### src/rtl/mem_bus_responder.sv
// mem_bus_responder: wait-state memory responder with valid/ready request and held response
module mem_bus_responder #(
  parameter int ADDR_WIDTH  = 8,
  parameter int DATA_WIDTH  = 16,
  parameter int DEPTH       = 256,
  parameter int WAIT_STATES = 1,
  parameter int COUNT_WIDTH = 16,
  parameter     INIT_FILE   = ""
) (
  input  logic                   clock,
  input  logic                   reset,
  input  logic                   req_valid,
  output logic                   req_ready,
  input  logic                   req_write,
  input  logic [ADDR_WIDTH-1:0]  req_address,
  input  logic [DATA_WIDTH-1:0]  req_wdata,
  output logic                   rsp_valid,
  input  logic                   rsp_ready,
  output logic [DATA_WIDTH-1:0]  rsp_data,
  output logic                   rsp_error,
  output logic [COUNT_WIDTH-1:0] read_count,
  output logic [COUNT_WIDTH-1:0] write_count
);
  localparam int IW = $clog2(DEPTH);
  typedef enum logic [1:0] {IDLE, WAIT, RESPOND} state_t;
  state_t state;
  logic [DATA_WIDTH-1:0] mem [DEPTH];
  logic lat_write;
  logic [ADDR_WIDTH-1:0] lat_addr;
  logic [DATA_WIDTH-1:0] lat_wdata;
  logic [3:0] wcnt;
  logic accept, go, c_write, in_range;
  logic [ADDR_WIDTH-1:0] c_addr;
  logic [DATA_WIDTH-1:0] c_wdata;
  logic [IW-1:0] idx;
  assign req_ready = state == IDLE;
  always_comb begin
    accept   = req_ready && req_valid;
    go       = accept ? (WAIT_STATES == 0) : (state == WAIT && wcnt == 4'd0);
    c_write  = accept ? req_write : lat_write;
    c_addr   = accept ? req_address : lat_addr;
    c_wdata  = accept ? req_wdata : lat_wdata;
    in_range = 32'(c_addr) < 32'(DEPTH);
    idx      = c_addr[IW-1:0];
  end
  always_ff @(posedge clock or posedge reset) begin
    if (reset) begin
      state       <= IDLE;
      rsp_valid   <= 1'b0;
      rsp_data    <= '0;
      rsp_error   <= 1'b0;
      read_count  <= '0;
      write_count <= '0;
      wcnt        <= 4'd0;
      lat_write   <= 1'b0;
      lat_addr    <= '0;
      lat_wdata   <= '0;
    end else begin
      if (accept) begin
        lat_write <= req_write;
        lat_addr  <= req_address;
        lat_wdata <= req_wdata;
        wcnt      <= 4'(WAIT_STATES - 1);
        state     <= WAIT;
      end
      if (state == WAIT && wcnt != 4'd0) wcnt <= wcnt - 4'd1;
      if (go) begin
        state     <= RESPOND;
        rsp_valid <= 1'b1;
        rsp_error <= !in_range;
        rsp_data  <= !in_range ? '0 : c_write ? c_wdata : mem[idx];
        if (in_range && c_write) mem[idx] <= c_wdata;
        if (c_write && !(&write_count)) write_count <= write_count + 1'b1;
        if (!c_write && !(&read_count)) read_count <= read_count + 1'b1;
      end
      if (state == RESPOND && rsp_ready) begin
        state     <= IDLE;
        rsp_valid <= 1'b0;
      end
    end
  end
endmodule
### config.mk
export PLATFORM = asap7
export DESIGN_NAME = mem_bus_responder
export DESIGN_NICKNAME = d
export VERILOG_FILES = /design/src/rtl/mem_bus_responder.sv
export SDC_FILE = /design/constraint.sdc
export NUM_CORES = 2
export LEC_CHECK = 0
export BUFFER_PORTS_ARGS = -buffer_cell BUFx4_ASAP7_75t_R
export CAP_MARGIN = 25
export CORE_MARGIN = 2.5
export CORE_UTILIZATION = 55
export CORNER = BC
export CTS_CLUSTER_DIAMETER = 50
export DETAILED_ROUTE_END_ITERATION = 6
export MAX_ROUTING_LAYER = M5
export PLACE_DENSITY_LB_ADDON = 0.25
export SLEW_MARGIN = 20
export SYNTH_ARGS = -nofsm -noshare
export SYNTH_HDL_FRONTEND = slang
export SYNTH_SLANG_ARGS = --single-unit
### constraint.sdc
# times in ps, capacitances in fF
create_clock -name clock -period 380 [get_ports clock]
set_input_delay 38 -clock clock [delete_from_list [all_inputs] [get_ports clock]]
set_output_delay 38 -clock clock [all_outputs]
set_load 1 [all_outputs]
==> flow_summary.json <==
{
  "crit_arrival_ps": 533,
  "crit_family": "compound AO/OA/AOI/OAI gates",
  "vias_per_cell": 9.09,
  "pwr_density_cell_nw_per_um2": 21000,
  "finalCritPeriodShare_pct": 116,
  "min_path_type": "primary input to register",
  "clockPowerShare_pct": 23.0,
  "async_reset_ff_share_pct": 1.92,
  "period_needed_ps": 443,
  "critical_path_class": "register to register",
  "first_pass_iters": 6,
  "synth_commonest_cells": "NAND2x1, OA21x2, DFFHQNx1",
  "grt_pass1_wl_mm": 106,
  "clkTransAtPathRegs_ps": 15,
  "use_m2_pct": 34.5,
  "diodes": 0,
  "post-route-drc-count": 0,
  "synthXorXnorAreaFrac_pct": 0.132,
  "path_max_fanout": 64,
  "ys_seq_area_share_pct": 42.0,
  "synth.area.top_cells": "DFFHQNx1, OA21x2, NAND2x1, OA211x2, AOI211x1",
  "end_kind": "register",
  "htree_num_levels": 4,
  "grt_max_degree": 73,
  "switchingPower_w": 0.0246,
  "synth_seq_cells": 4176,
  "max_stage_delay_ps": 51,
  "final_util_pct": 58.9,
  "io_buffer_count": 78,
  "synthAdderAreaFrac_pct": 0,
  "overflow": 0,
  "vias": 200000,
  "hold_viol_final": 0,
  "whs_path_depth": 5,
  "die_width_um": 77.8,
  "critical_path_required_ps": 470,
  "worst-path-buf-inv": 5,
  "rsz0062_at_grt": "yes",
  "area_growth_pct": 6.33,
  "core-area_um2": 5260,
  "pwr-share-comb_pct": 44.5,
  "skew_ps": 13.8,
  "wl_per_cell_um": 3.38,
  "cts.root.buffer_cell": "BUFx16f",
  "pre_cts_ws_ps": -35.0,
  "yosysWarnings": 1,
  "fmax_mhz": 2260,
  "synth-simple-area-share_pct": 20.4,
  "netlist_area_um2": 2920,
  "startpoint_type": "register",
  "clock_sinks": 4176,
  "reg2regPathDepth": 14,
  "relSlewSlack_pct": 10.9,
  "grt_pass1_vias": 169000,
  "fin_nets": 21000,
  "ys_dominant_reg_cell": "DFFHQNx1",
  "initial_core_util_pct": 55.4,
  "track_usage_pct": 18.1,
  "crit_slowest_cell": "OA211x2",
  "timing.hold.ws_ps": 27.4,
  "synthCells": 21200,
  "wl_mm": 74.3,
  "dieHeight_um": 77.8,
  "finalWeightedCongestion": 0.671,
  "ios": 80,
  "cts_buffers": 211,
  "clock_path_buffers": 4,
  "synth_top_cell_by_area": "DFFHQNx1",
  "grt_use_m4_pct": 4.56,
  "busiest_layer": "M2",
  "violations": "setup timing",
  "drtIter0Drc": 4821,
  "synth_top_area_share_pct": 41.0,
  "p_leak_nw": 2370,
  "yosysMostFrequentCell": "NAND2x1",
  "path_cells": "BUFx6f, BUFx3, AO31x2, BUFx3, BUFx6f, BUFx12f, OA211x2, AOI211x1, OA33x2, AND3x1, AOI21x1, AND5x2, AND4x1, OAI22x1",
  "switching_share_pct": 37.7,
  "synthDistinctLibCells": 48,
  "dieArea_um2": 6050,
  "fin_ws_ps": -62.6,
  "worst-path-stages": 14,
  "syn_area_per_cell_um2": 0.138,
  "final-setup-viol-count": 4072,
  "drv_cap": 0,
  "drv_slew": 0,
  "status": "complete, but fails checks",
  "clk_latency_ps": 113,
  "use_m3_pct": 27.4,
  "cts_tree": "done",
  "antenna_left": 0,
  "num_rows": 268,
  "drive_above_1_share_pct": 46.3,
  "worst_pin_slew_ps": 285,
  "place_hpwl_mm": 50.6,
  "p_int_w": 0.0406,
  "synth_comb_area_leader": "compound AO/OA/AOI/OAI gates",
  "synth-compound-area-share_pct": 29.8,
  "ir_worst_vdd_v": 0.0113,
  "seqPwrFrac_pct": 32.5
}
==> cell families (layout without fill, tap and decap cells) <==
group,Yosys count,after routing
compound gates,7632,7632
flops,4176,4176
xor+xnor,24,24
buf+inv,2631,2556
simple gates,6702,6702
other cells,2,81
==> metal layers <==
metal / wire length (µm) / share of wire [%] / vias up
M4: 10100 / 14 / 758
M6: 0 / 0 / 0
M5: 1350 / 1.8 / 0
M2: 28100 / 38 / 113000
M7: 0 / 0 / -
M3: 34700 / 47 / 13100
M1: - / - / 72500
==> repair_timing <==
action / CTS / global route
hold buffers: 103 / 0
cloned: 3 / 13
setup buffers: 32 / 18
pin swaps: 30 / 27
setup endpoints to repair: 2590 / 4040
resized for setup: 140 / 108
endpoints found under the hold margin: 574 / 0
==> per-stage QoR <==
| step | total power (W) | cells | setup TNS [ps] | instance area, µm² |
|---|---|---|---|---|
| finish | 0.0652 | 22000 | -84266 | 3100 |
| global route | 0.0665 | 22000 | -112333 | 3100 |
| floorplan | 0.0429 | 21200 | 0 | 2920 |
| CTS | 0.0646 | 21900 | -5225 | 3090 |
| detailed placement | 0.0496 | 21400 | -11375 | 2950 |
| global placement | 0.0496 | 21400 | -9184 | 2950 |
==> power by group through the flow <==
| stage | logic [W] | registers [W] | clock network (W) |
|---|---|---|---|
| after floorplan | 0.0213 | 0.0216 | 0 |
| after global placement | 0.0278 | 0.0218 | 0 |
| after detailed placement | 0.0278 | 0.0218 | 0 |
| after CTS | 0.0284 | 0.0212 | 0.0150 |
| after global routing | 0.0298 | 0.0212 | 0.0155 |
| final | 0.0290 | 0.0212 | 0.0150 |
==> cells in the final DEF (no fill, tap or decap), types with 22 or more instances in the layout <==
cell type / synthesis / layout
NAND2x1: 4586 / 4578
OA21x2: 4118 / 4118
DFFHQNx1: 4096 / 4096
AND2x2: 1185 / 1179
OA211x2: 1154 / 1154
BUFx6f: 210 / 952
BUFx3: 599 / 849
AOI211x1: 738 / 738
AO21x1: 744 / 724
OR3x1: 271 / 270
OA33x2: 238 / 238
OR2x2: 263 / 225
BUFx24: 0 / 215
OA22x2: 195 / 195
BUFx2: 1588 / 140
AO32x1: 129 / 129
AOI21x1: 128 / 128
AND3x1: 99 / 96
INVx1: 93 / 91
BUFx4: 0 / 81
DFFASRHQNx1: 80 / 80
TIEHIx1: 1 / 80
OR5x1: 78 / 77
AO33x2: 68 / 68
NOR3x1: 61 / 60
OAI22x1: 54 / 54
BUFx4f: 115 / 50
BUFx12f: 21 / 50
NOR2x1: 49 / 46
AND4x1: 46 / 44
INVx3: 0 / 40
OR2x6: 1 / 39
BUFx12: 0 / 37
OR4x1: 38 / 31
OAI21x1: 24 / 24
XNOR2x2: 24 / 24
BUFx16f: 0 / 22
==> state kept, by name, summed over array words and instances, names as in the netlist <==
register,count
state,2
read_count,16
lat_addr,8
mem,4096
wcnt,4
write_count,16
rsp_data,16
rsp_valid,1
lat_wdata,16
lat_write,1
==> final timing paths <==
kind                                   end  slack [ps]             from
setup / recovery              rsp_data[13]         -63         state[1]
hold / removal                mem[242][13]          27    req_wdata[13]
setup reg to reg              rsp_data[13]         -63         state[1]
hold reg to reg            write_count[15]          38  write_count[15]
max in group asynchronous   write_count[4]         295            reset
min in group asynchronous     lat_wdata[7]          42            reset
==> area by class of cell <==
type	count	area, µm²
clock buffer	328	113
clock inverter	58	5.98
tie	81	3.54
sequential	4176	1220
timing repair inverter	1	0.117
inverter	98	5.12
timing repair buffer	2071	248
fill	25000	2160
multi-input combinational	14400	1480
tap	806	23.5
==> worst reg2reg max path, stage by stage (launching register included) <==
cell and delay, ps:
DFFASRHQNx1 46, BUFx6f 19, BUFx3 14, AO31x2 17
BUFx3 19, BUFx6f 18, BUFx12f 73, OA211x2 80
AOI211x1 11, OA33x2 25, AND3x1 27, AOI21x1 11
AND5x2 29, AND4x1 22, OAI22x1 11
No activity file was read; power rests on OpenSTA's default activity.
